### src/rtl/fpu_floor_arb.sv
// Round-robin arbiter sharing one combinational floor unit between two requesters.
// Optional perf counters are enabled with FPU_FLOOR_ARB_PERF_EN.
module fpu_floor_arb #(
   parameter int unsigned TAG_W = 4
) (
   input  logic             clk,
   input  logic             rst,
   input  logic             req0_valid,
   output logic             req0_ready,
   input  logic [31:0]      req0_data,
   input  logic [TAG_W-1:0] req0_tag,
   input  logic             req1_valid,
   output logic             req1_ready,
   input  logic [31:0]      req1_data,
   input  logic [TAG_W-1:0] req1_tag,
   output logic [31:0]      unit_s,
   input  logic [31:0]      unit_d,
   output logic             resp_valid,
   input  logic             resp_ready,
   output logic [31:0]      resp_data,
   output logic [TAG_W-1:0] resp_tag,
   output logic             resp_port
`ifdef FPU_FLOOR_ARB_PERF_EN
   ,
   output logic [31:0]      perf_grant0,
   output logic [31:0]      perf_grant1,
   output logic [31:0]      perf_stall
`endif
);

   typedef enum logic [1:0] {StIdle, StCalc, StHold} state_e;

   state_e           state_q, state_d;
   logic             last_q, last_d;
   logic [31:0]      unit_s_q, unit_s_d;
   logic [TAG_W-1:0] tag_q, tag_d;
   logic [31:0]      resp_data_q, resp_data_d;
   logic [TAG_W-1:0] resp_tag_q, resp_tag_d;
   logic             resp_port_q, resp_port_d;
   logic             gnt0, gnt1, fire0, fire1;

   // Grant only in IDLE; on a tie the port that did not win last time goes next.
   always_comb begin
      gnt0 = 1'b0;
      gnt1 = 1'b0;
      if (state_q == StIdle && !rst) begin
         if (req0_valid && req1_valid) begin
            gnt0 = last_q;
            gnt1 = !last_q;
         end else begin
            gnt0 = req0_valid;
            gnt1 = req1_valid;
         end
      end
   end

   assign req0_ready = gnt0;
   assign req1_ready = gnt1;
   assign fire0      = req0_valid && gnt0;
   assign fire1      = req1_valid && gnt1;

   always_comb begin
      state_d     = state_q;
      last_d      = last_q;
      unit_s_d    = unit_s_q;
      tag_d       = tag_q;
      resp_data_d = resp_data_q;
      resp_tag_d  = resp_tag_q;
      resp_port_d = resp_port_q;
      unique case (state_q)
         StIdle: begin
            if (fire0) begin
               unit_s_d    = req0_data;
               tag_d       = req0_tag;
               resp_port_d = 1'b0;
               last_d      = 1'b0;
               state_d     = StCalc;
            end else if (fire1) begin
               unit_s_d    = req1_data;
               tag_d       = req1_tag;
               resp_port_d = 1'b1;
               last_d      = 1'b1;
               state_d     = StCalc;
            end
         end
         StCalc: begin
            resp_data_d = unit_d;
            resp_tag_d  = tag_q;
            state_d     = StHold;
         end
         StHold: begin
            if (resp_ready) state_d = StIdle;
         end
         default: state_d = StIdle;
      endcase
   end

   always_ff @(posedge clk) begin
      if (rst) begin
         state_q     <= StIdle;
         last_q      <= 1'b1;
         unit_s_q    <= '0;
         tag_q       <= '0;
         resp_data_q <= '0;
         resp_tag_q  <= '0;
         resp_port_q <= 1'b0;
      end else begin
         state_q     <= state_d;
         last_q      <= last_d;
         unit_s_q    <= unit_s_d;
         tag_q       <= tag_d;
         resp_data_q <= resp_data_d;
         resp_tag_q  <= resp_tag_d;
         resp_port_q <= resp_port_d;
      end
   end

   assign unit_s     = unit_s_q;
   assign resp_valid = (state_q == StHold);
   assign resp_data  = resp_data_q;
   assign resp_tag   = resp_tag_q;
   assign resp_port  = resp_port_q;

`ifdef FPU_FLOOR_ARB_PERF_EN
   logic [31:0] perf_grant0_q, perf_grant0_d;
   logic [31:0] perf_grant1_q, perf_grant1_d;
   logic [31:0] perf_stall_q, perf_stall_d;

   always_comb begin
      perf_grant0_d = perf_grant0_q + {31'd0, fire0};
      perf_grant1_d = perf_grant1_q + {31'd0, fire1};
      perf_stall_d  = perf_stall_q + {31'd0, resp_valid && !resp_ready};
   end

   always_ff @(posedge clk) begin
      if (rst) begin
         perf_grant0_q <= '0;
         perf_grant1_q <= '0;
         perf_stall_q  <= '0;
      end else begin
         perf_grant0_q <= perf_grant0_d;
         perf_grant1_q <= perf_grant1_d;
         perf_stall_q  <= perf_stall_d;
      end
   end

   assign perf_grant0 = perf_grant0_q;
   assign perf_grant1 = perf_grant1_q;
   assign perf_stall  = perf_stall_q;
`endif

endmodule
### config.mk
export PLATFORM = ihp-sg13g2
export DESIGN_NAME = fpu_floor_arb
export DESIGN_NICKNAME = d
export VERILOG_FILES = /design/src/rtl/fpu_floor_arb.sv
export SDC_FILE = /design/constraint.sdc
export NUM_CORES = 1
export LEC_CHECK = 0
export ABC_AREA = 0
export BUFFER_PORTS_ARGS = -buffer_cell sg13g2_buf_4
export CORE_MARGIN = 20
export CORE_UTILIZATION = 30
export DETAILED_ROUTE_END_ITERATION = 6
export PLACE_DENSITY = 0.63
export SETUP_SLACK_MARGIN = 0.1
export SKIP_CTS_REPAIR_TIMING = 1
export SLEW_MARGIN = 5
export SYNTH_ARGS = -nofsm -noshare
export SYNTH_HDL_FRONTEND = slang
export SYNTH_SLANG_ARGS = --single-unit
### constraint.sdc
create_clock -name clk -period 1.4 [get_ports clk]
set_clock_uncertainty 0.1 [all_clocks]
set_input_delay 0.28 -clock clk [delete_from_list [all_inputs] [get_ports clk]]
set_output_delay 0.28 -clock clk [all_outputs]
set_load 0.05 [all_outputs]
### Word level (Yosys, flattened, before mapping)

Index checks and enable logic that the tools add are counted.

* muxes and demuxes: 14
* reduce and logical (&&, ||, !) cells: 10
* order comparisons: 0
* divide/modulo/power cells: 0
* $mul: 0
* shifts and indexed selects: 0
* $add $sub $neg: 0
* equal/unequal tests: 4
* bitwise logic cells: 0

Operators by type and width (number)
* 2-to-1 mux 32 bit: 2
* 2-to-1 mux 4 bit: 2
* 2-to-1 mux 1 bit: 6
* 2-to-1 mux 2 bit: 3
* case mux 2 bit (3 select lines): 1
* logical AND 1 bit: 4
* AND reduction 2 bit: 2
* inequality test 3 bit (second input constant): 1
* == test 2 x 1 -> 1 bit (second input constant): 1
* == test 2 bit (second input constant): 1
* zero test 1 bit: 2
* zero test 2 bit: 1
* inequality test 2 x 1 -> 1 bit (second input constant): 1
* nonzero test 2 bit: 1

* latch bits: 0
* word-level logic and storage cells: 35
* flip-flop bits (word level): 76
* bits in read-only memories: 0
* bits in writable memories: 0
* memories: 0
* input port bits: 109
* output and inout port bits: 72

### Depth between registers and ports, before layout

Gate-level depths: netlist of run 1.

* depth after elaboration: 7
* depth in mapped cells: 8

### Worst setup path before layout of run 1

Ideal clock, no wire load.

* path kind: input-to-output
* start: in rst
* end: out req1_ready
* arrival time: 0.834 ns
* path slack: 0.186 ns
* data required time: 1.020 ns
* cell stages on the path: 3
* cells stage by stage: buf_2 -> buf_1 -> nor2_1

* longest elaborated chain between the ends: 3

Ends and longest elaborated chain
* from (decl): RTL line 7 `input logic rst,`
* zero test 1 bit: RTL line 46 `if (state_q == StIdle && !rst) begin`
* logical AND 1 bit: RTL line 46
* 2-to-1 mux 1 bit: RTL line 46
* to (decl): RTL line 13 `output logic req1_ready,`

Every way passes these cells.

### Worst setup path in the final report of run 1

* start: reg state_q[1]
* end: out req0_ready

* longest elaborated chain between the ends: 3

Ends and longest elaborated chain
* from (decl): RTL line 33 `state_e state_q, state_d;`
* from (signal assigned): RTL line 100 `state_q <= StIdle;`
* from (signal assigned): RTL line 108 `state_q <= state_d;`
* zero test 2 bit: RTL line 46
* logical AND 1 bit: RTL line 46
* 2-to-1 mux 1 bit: RTL line 46
* to (decl): RTL line 9 `output logic req0_ready,`

Every way passes these cells.

==> results of run 1 <==
[path summary, 6_finish.rpt]
kind               from     endpoint  slack, ns
max          state_q[1]   req0_ready       0.07
min                 rst   state_q[1]       0.04
min reg2reg    tag_q[1]  resp_tag[1]       0.19
max reg2reg  state_q[1]   unit_s[21]       0.14
[placed cells by master, fill, tap and decap left out, drive strengths merged]
master	netlist	layout
a21oi	110	110
buf	31	252
dfrbpq	76	76
inv	4	8
nand2	109	109
nand2b	3	3
nand3	2	2
nand3b	1	1
nand4	1	1
nor2	3	3
nor2b	2	2
o21ai	38	38
or2	1	1
or3	1	1
tiehi	1	76
[final cells by class]
cell class,instances,area [um^2],share of cell area [%]
Clock inverter,4,21.8,0.202
Inverter,4,65.3,0.607
Sequential cell,76,3730,34.6
Timing Repair Buffer,235,3210,29.8
Tie cell,76,552,5.13
Multi-Input combinational cell,271,2440,22.7
Clock buffer,17,749,6.96
[flip-flops by register name (all words and copies together) (netlist names)]
signal     cells
last_q         1
resp_data     32
resp_port      1
resp_tag       4
state_q        2
tag_q          4
unit_s        32
[cells by family after synthesis]
logic type / after synthesis / synth area share [%]
AOI/OAI and AO/OA: 148 / 22.5
buffers and inverters: 35 / 8.04
DFF: 76 / 55.6
other: 1 / 0.108
and+or+nand+nor: 123 / 13.8
[stage by stage]
step	hold slack (ns)	cell area [um^2]
6_report	0.0402	10800
5_1_grt	0.0214	10800
4_1_cts	0.0163	10600
3_5_place_dp	0.189	9850
3_3_place_gp	0.189	9850
2_1_floorplan	0.175	7240
[worst register-to-register path, stage delays in order (launching register included)]
cell and delay (ns):
dfrbpq_2 0.19, nor2_2 0.09, nand4_1 0.14, buf_4 0.13, buf_1 0.12, buf_2 0.12
buf_2 0.12, nand2_1 0.06, a21oi_1 0.06
[power by group through the flow]
stage / clock (mW) / sequential [mW] / combinational (mW)
after global placement: 0 / 3.24 / 1.03
after floorplan: 0 / 3.46 / 0.363
after global routing: 2.60 / 3.23 / 1.13
after CTS: 2.51 / 3.22 / 1.04
final: 2.45 / 3.22 / 1.05
after detailed placement: 0 / 3.24 / 1.04
[per-layer routing]
metal / share of wire (%) / vias up / GRT usage, %
Metal1: - / 1878 / -
Metal2: 54 / 1530 / 17.5
Metal4: 1.1 / 2 / 0
Metal3: 45 / 31 / 10.8
Metal5: 0.028 / - / 0
==> results.ini, run 1 <==
[sta]
setup_viol = 0
rsz0062_at_grt = true
hold_viol_final = 0
fin_setup_tns_ns = 0
worst_pin_slew_ns = 0.216
setup_slack_ns = 0.0696
fin_crit_sh_pct = 95.0
drv_fanout = 1
post-route-min-period_ns = 1.33
relSlewSlack_pct = 91.4
final_max_slew_viol_count = 0
fmax_mhz = 752

[place]
gp_congestion = 0.580
dp_cells = 654
dp_slack_ns = 0.0582
dp_hpwl_mm = 15.1
portBuffers = 180

[detailed_routing]
drt_iter0_drc = 159
wl_metal2_mm = 9.88
drtPass1Iterations = 4
vias = 3441
wl_per_cell_um = 26.6
route.detailed.drc = 0
drtAntennaViolNets = 0
metal4_length_um = 193
dr_wl_metal3_mm = 8.10
viasPerCell = 5.04
wl_mm = 18.2

[floorplan]
core_um2 = 21400
nWellTaps = 0
initial_core_util_pct = 31.2
die_w_um = 189
fp.dieH_um = 189
rows = 38
ios = 181
dieArea_um2 = 35900

[power_and_ir_drop]
power_density_nw_per_um2 = 624
p_clk_share_pct = 36.4
peakVddDrop_mv = 12.5
switchingPower_mw = 1.40
swShare_pct = 20.8
intPower_mw = 5.32
comb_power_share_pct = 15.7
seqPwrFrac_pct = 47.9
p_leak_nw = 760
p_total_mw = 6.72

[setup_path]
rr_worst_depth = 8
cp_slowest_cell = dfrbpq_2
crit_arrival_ns = 0.95
crit_path_end_kind = output pin
worst-path-max-fanout = 4
worstPathCellList = nor2_2, nand4_1, buf_4, inv_8, buf_16
cp.required_ns = 1.02
critPathBufInv = 3
critPathLaunchType = flip-flop
cpLargestDelayFamily = simple AND/OR/NAND/NOR gates
crit_type = reg -> out
crit_cells = 5
max_stage_delay_ns = 0.19

[grt]
grt_use_total_pct = 6.88
antenna_found_initial = 0
grt_remaining_overflow = 0
grt_pass1_vias = 3640
grt_pass1_wl_mm = 26.7
grt_max_degree = 17

[outcome]
failed_checks = fanout limit
status = finished, violations left

[clock_tree]
numCtsBuffers = 17
cts_tree = built
htree_levels = 4
clk_pin_slew_ns = 0.03
clk_path_buf_depth = 2
worstSkewPairLatency_ns = 0.29
clock_sinks = 76
cts-root-buf = buf_8

[synth]
synth-main-ff-cell = dfrbpq_1
synth_area_leaders = dfrbpq_1, nand2_1, a21oi_1
synth_common_cells = nand2_1, a21oi_1, dfrbpq_1
yosysMostFrequentCell = nand2_1
synth.top_cell.area_share_pct = 55.6
synth_cell_types = 24
syn_area_um2 = 6700
synth_top_area_cell = dfrbpq_1
ys_seq_elements = 76
ys_warn_count = 1
synth_cells = 383
synth.avg_cell_area_um2 = 17.5
yosysSeqAreaShare_pct = 55.6

[layout]
final_core_utilization_pct = 50.2
fin_cells = 683
diodes = 0
drive_above_1_share_pct = 36.9
area_growth_pct = 60.6
fill_cells = 1243
nNetsFinal = 790

[hold_path]
hold_path.class = in -> reg
hold_depth = 2

[job]
maxCapViolCount = 0

Note: power is estimated with default switching activity, not from simulation.
==> inputs of run 2 (changes only) <==
--- a/config.mk
+++ b/config.mk
@@ -11,7 +11,7 @@
 export CORE_UTILIZATION = 30
 export DETAILED_ROUTE_END_ITERATION = 6
 export PLACE_DENSITY = 0.63
-export SETUP_SLACK_MARGIN = 0.1
+export SETUP_SLACK_MARGIN = 0.5
 export SKIP_CTS_REPAIR_TIMING = 1
 export SLEW_MARGIN = 5
 export SYNTH_ARGS = -nofsm -noshare
==> results.ini, run 2 (synthesis results as in run 1) <==
[grt]
grt_use_total_pct = 6.79
grt_remaining_overflow = 0
grt_max_degree = 17
grt_pass1_wl_mm = 27.0
grt_pass1_vias = 3839
antenna_found_initial = 0

[floorplan]
nWellTaps = 0
dieArea_um2 = 35900
fp.dieH_um = 189
rows = 38
initial_core_util_pct = 31.2
core_um2 = 21400
ios = 181
die_w_um = 189

[sta]
setup_viol = 0
relSlewSlack_pct = 88.0
rsz0062_at_grt = true
fin_crit_sh_pct = 94.8
final_max_slew_viol_count = 0
hold_viol_final = 0
worst_pin_slew_ns = 0.301
hold_ws_ns = 0.0465
drv_fanout = 1
fmax_mhz = 753
post-route-min-period_ns = 1.33

[detailed_routing]
wl_per_cell_um = 25.6
metal4_length_um = 132
drt_iter0_drc = 140
viasPerCell = 4.85
drtPass1Iterations = 4
drtAntennaViolNets = 0
wl_metal2_mm = 10.9
route.detailed.drc = 0
vias = 3673
dr_wl_metal3_mm = 8.38
wl_mm = 19.4

[clock_tree]
worstSkewPairLatency_ns = 0.29
cts_tree = built
htree_levels = 4
numCtsBuffers = 17
clk_path_buf_depth = 2
clk_pin_slew_ns = 0.03
cts-root-buf = buf_8
clock_sinks = 76

[setup_path]
critPathLaunchType = flip-flop
worst-path-max-fanout = 5
startpoint = last_q
crit_arrival_ns = 0.95
crit_path_end_kind = output pin
cp.required_ns = 1.02
r2r-start = state_q[0]
crit_type = reg -> out

[layout]
area_growth_pct = 89.8
diodes = 0
nNetsFinal = 854
layout_commonest_cell = buf_4
final_core_utilization_pct = 59.3
drive_above_1_share_pct = 44.7
final_cell_mix = buf_4, nand2_1, buf_1

[place]
gp_congestion = 0.579
portBuffers = 180
dp_hpwl_mm = 15.2

[outcome]
status = finished, violations left
failed_checks = fanout limit

[power_and_ir_drop]
peakVddDrop_mv = 15.0
power_density_nw_per_um2 = 570
p_leak_nw = 699

[hold_path]
hold_path.class = in -> reg
hp-start = req1_tag[0]

[job]
maxCapViolCount = 0

-- run 2: worst max-delay path, stage by stage, from the launching register on --
cell and delay, ns:
dfrbpq_1 0.21, nand2b_1 0.09, nand4_1 0.13, buf_4 0.12
inv_8 0.04, buf_16 0.08
-- run 2: layout make-up --
cell class              instances  area (um^2)
flip-flops and latches         76         3850
tie cells                      76          552
repair buffers                299         4920
inverters                       4         68.9
multi-input cells             271         2480
fillers                      1096         8730
clock buffers                  28          829
clock inverters                 4         21.8
-- run 2: power by group --
part / switching [mW] / total [mW] / internal (mW)
registers: 0.0892 / 3.28 / 3.19
logic: 0.649 / 1.39 / 0.738
clock network: 0.767 / 2.57 / 1.81
total: 1.50 / 7.24 / 5.74
-- run 2: routing by layer --
layer   up-vias  GRT usage (%)  share of wire, %
Metal5        -              0                 0
Metal1     2022              -                 -
Metal2     1625           16.6                56
Metal4        0              0              0.68
Metal3       26           11.1                43
-- run 2: worst paths after layout --
path / end / slack, ns / cells past startpoint
setup / recovery: req0_ready / 0.07 / 5
hold / removal: tag_q[0] / 0.05 / 3
setup reg to reg: unit_s[18] / 0.21 / 8
hold reg to reg: resp_tag[1] / 0.20 / 2
-- run 2: metrics by stage --
stage	setup TNS (ns)	setup WS, ns	area [um^2]	instances	total power [mW]
after floorplan	0	0.328	7360	458	3.85
after CTS	-0.0304	-0.0304	10700	689	6.86
after global routing	0	0.0467	12700	758	7.51
after detailed placement	0	0.118	9850	657	4.27
after global placement	0	0.155	9850	657	4.27
final	0	0.0725	12700	758	7.24
==> inputs of run 3 (changes only) <==
==> constraint.sdc (replaced) <==
create_clock -name clk -period 1.4 [get_ports clk]
set_clock_uncertainty 0.1 [all_clocks]
set_input_delay 0.07 -clock clk [delete_from_list [all_inputs] [get_ports clk]]
set_output_delay 0.07 -clock clk [all_outputs]
set_load 0.05 [all_outputs]
==> results.ini, run 3 (synthesis results as in run 1) <==
[outcome]
failed_checks = fanout limit
status = finished, violations left

[clock_tree]
numCtsBuffers = 17
htree_levels = 4
cts-root-buf = buf_8
worstSkewPairLatency_ns = 0.29
clock_sinks = 76
clk_pin_slew_ns = 0.03
clk_path_buf_depth = 2
cts_tree = built

[setup_path]
cp.required_ns = 1.47
worst-r2r-setup-slack_ns = 0.24
r2r_end = unit_s[10]
rr_worst_depth = 7
r2r-start = state_q[1]
critPathLaunchType = flip-flop
crit_arrival_ns = 1.23
crit_type = reg -> reg
worst-path-max-fanout = 6
crit_path_end_kind = flip-flop

[floorplan]
rows = 38
ios = 181
nWellTaps = 0
initial_core_util_pct = 31.2
fp.dieH_um = 189
dieArea_um2 = 35900
core_um2 = 21400
die_w_um = 189

[sta]
relSlewSlack_pct = 92.6
post-route-min-period_ns = 1.16
fin_crit_sh_pct = 82.8
rsz0062_at_grt = true
setup_viol = 0
drv_fanout = 1
worst_pin_slew_ns = 0.186
final_max_slew_viol_count = 0
hold_viol_final = 0
fmax_mhz = 863

[place]
gp_congestion = 0.577
dp_hpwl_mm = 15.2
placed_cell_area_um2 = 9840
portBuffers = 180

[detailed_routing]
drtPass1Iterations = 4
vias = 4098
wl_per_cell_um = 25.8
wl_mm = 21.2
dr_wl_metal3_mm = 8.87
drt_iter0_drc = 182
wl_metal2_mm = 11.9
drtAntennaViolNets = 0
route.detailed.drc = 0
metal4_length_um = 477
viasPerCell = 4.99

[grt]
grt_use_total_pct = 6.85
grt_remaining_overflow = 0
grt_pass1_vias = 3878
grt_max_degree = 17
antenna_found_initial = 0
grt_pass1_wl_mm = 27.5

[layout]
fin_area_um2 = 13300
final_core_utilization_pct = 61.8
area_growth_pct = 97.8
diodes = 0
final_cell_mix = buf_4, dlygate4sd3_1, nand2_1
nNetsFinal = 917
layout_commonest_cell = buf_4
drive_above_1_share_pct = 35.1

[hold_path]
hold_path.class = in -> reg
hp-start = rst
hold_depth = 3
holdPathEnd = resp_data[15]

[job]
maxCapViolCount = 0

[power_and_ir_drop]
p_total_mw = 7.18
p_leak_nw = 677
peakVddDrop_mv = 11.1
power_density_nw_per_um2 = 542

## run 3: worst max-delay path by stage
stage | start | to | slack (ns) | depth (start not counted)
6_report | state_q[1] | unit_s[10] | 0.24 | 7
5_1_grt | state_q[1] | req0_ready | 0.18 | 6
4_1_cts | state_q[0] | req0_ready | -0.009 | 6
3_5_place_dp | state_q[1] | unit_s[9] | 0.15 | 6
3_3_place_gp | state_q[1] | unit_s[19] | 0.18 | 6
2_1_floorplan | state_q[1] | unit_s[0] | 0.40 | 7
## run 3: final cells by class
class                           count  area (um^2)
Fill cell                        1007         8190
Clock inverter                      4         21.8
Tie cell                           76          552
Inverter                            4         65.3
Clock buffer                       28          829
Multi-Input combinational cell    271         2510
Timing Repair Buffer              362         5540
Sequential cell                    76         3730
## run 3: power breakdown
part | switching [mW] | internal [mW]
Combinational | 0.680 | 0.729
Clock | 0.745 | 1.80
Sequential | 0.0667 | 3.15
Total | 1.49 | 5.69
## run 3: critical path, stage by stage (launching register included)
cell      delay, ns
dfrbpq_2       0.19
nor2_2         0.08
nand4_1        0.11
buf_2          0.13
inv_8          0.04
buf_1          0.18
a21oi_1        0.13
a21oi_1        0.08
## run 3: per-layer routing
metal | global-route usage [%] | vias to the layer above | share of wire, %
Metal1 | - | 2141 | -
Metal2 | 16.4 | 1881 | 56
Metal3 | 11.6 | 76 | 42
Metal4 | 0 | 0 | 2.2
Metal5 | 0 | - | 0
## run 3: per-stage QoR
step	TNS [ns]	hold WS, ns	setup slack, ns	std cells
floorplan	0	0.0714	0.401	458
global placement	0	0.139	0.180	655
detailed placement	0	0.140	0.152	655
CTS	-0.00911	-0.174	-0.00911	687
global route	0	0.0441	0.178	821
finish	0	0.0156	0.241	821
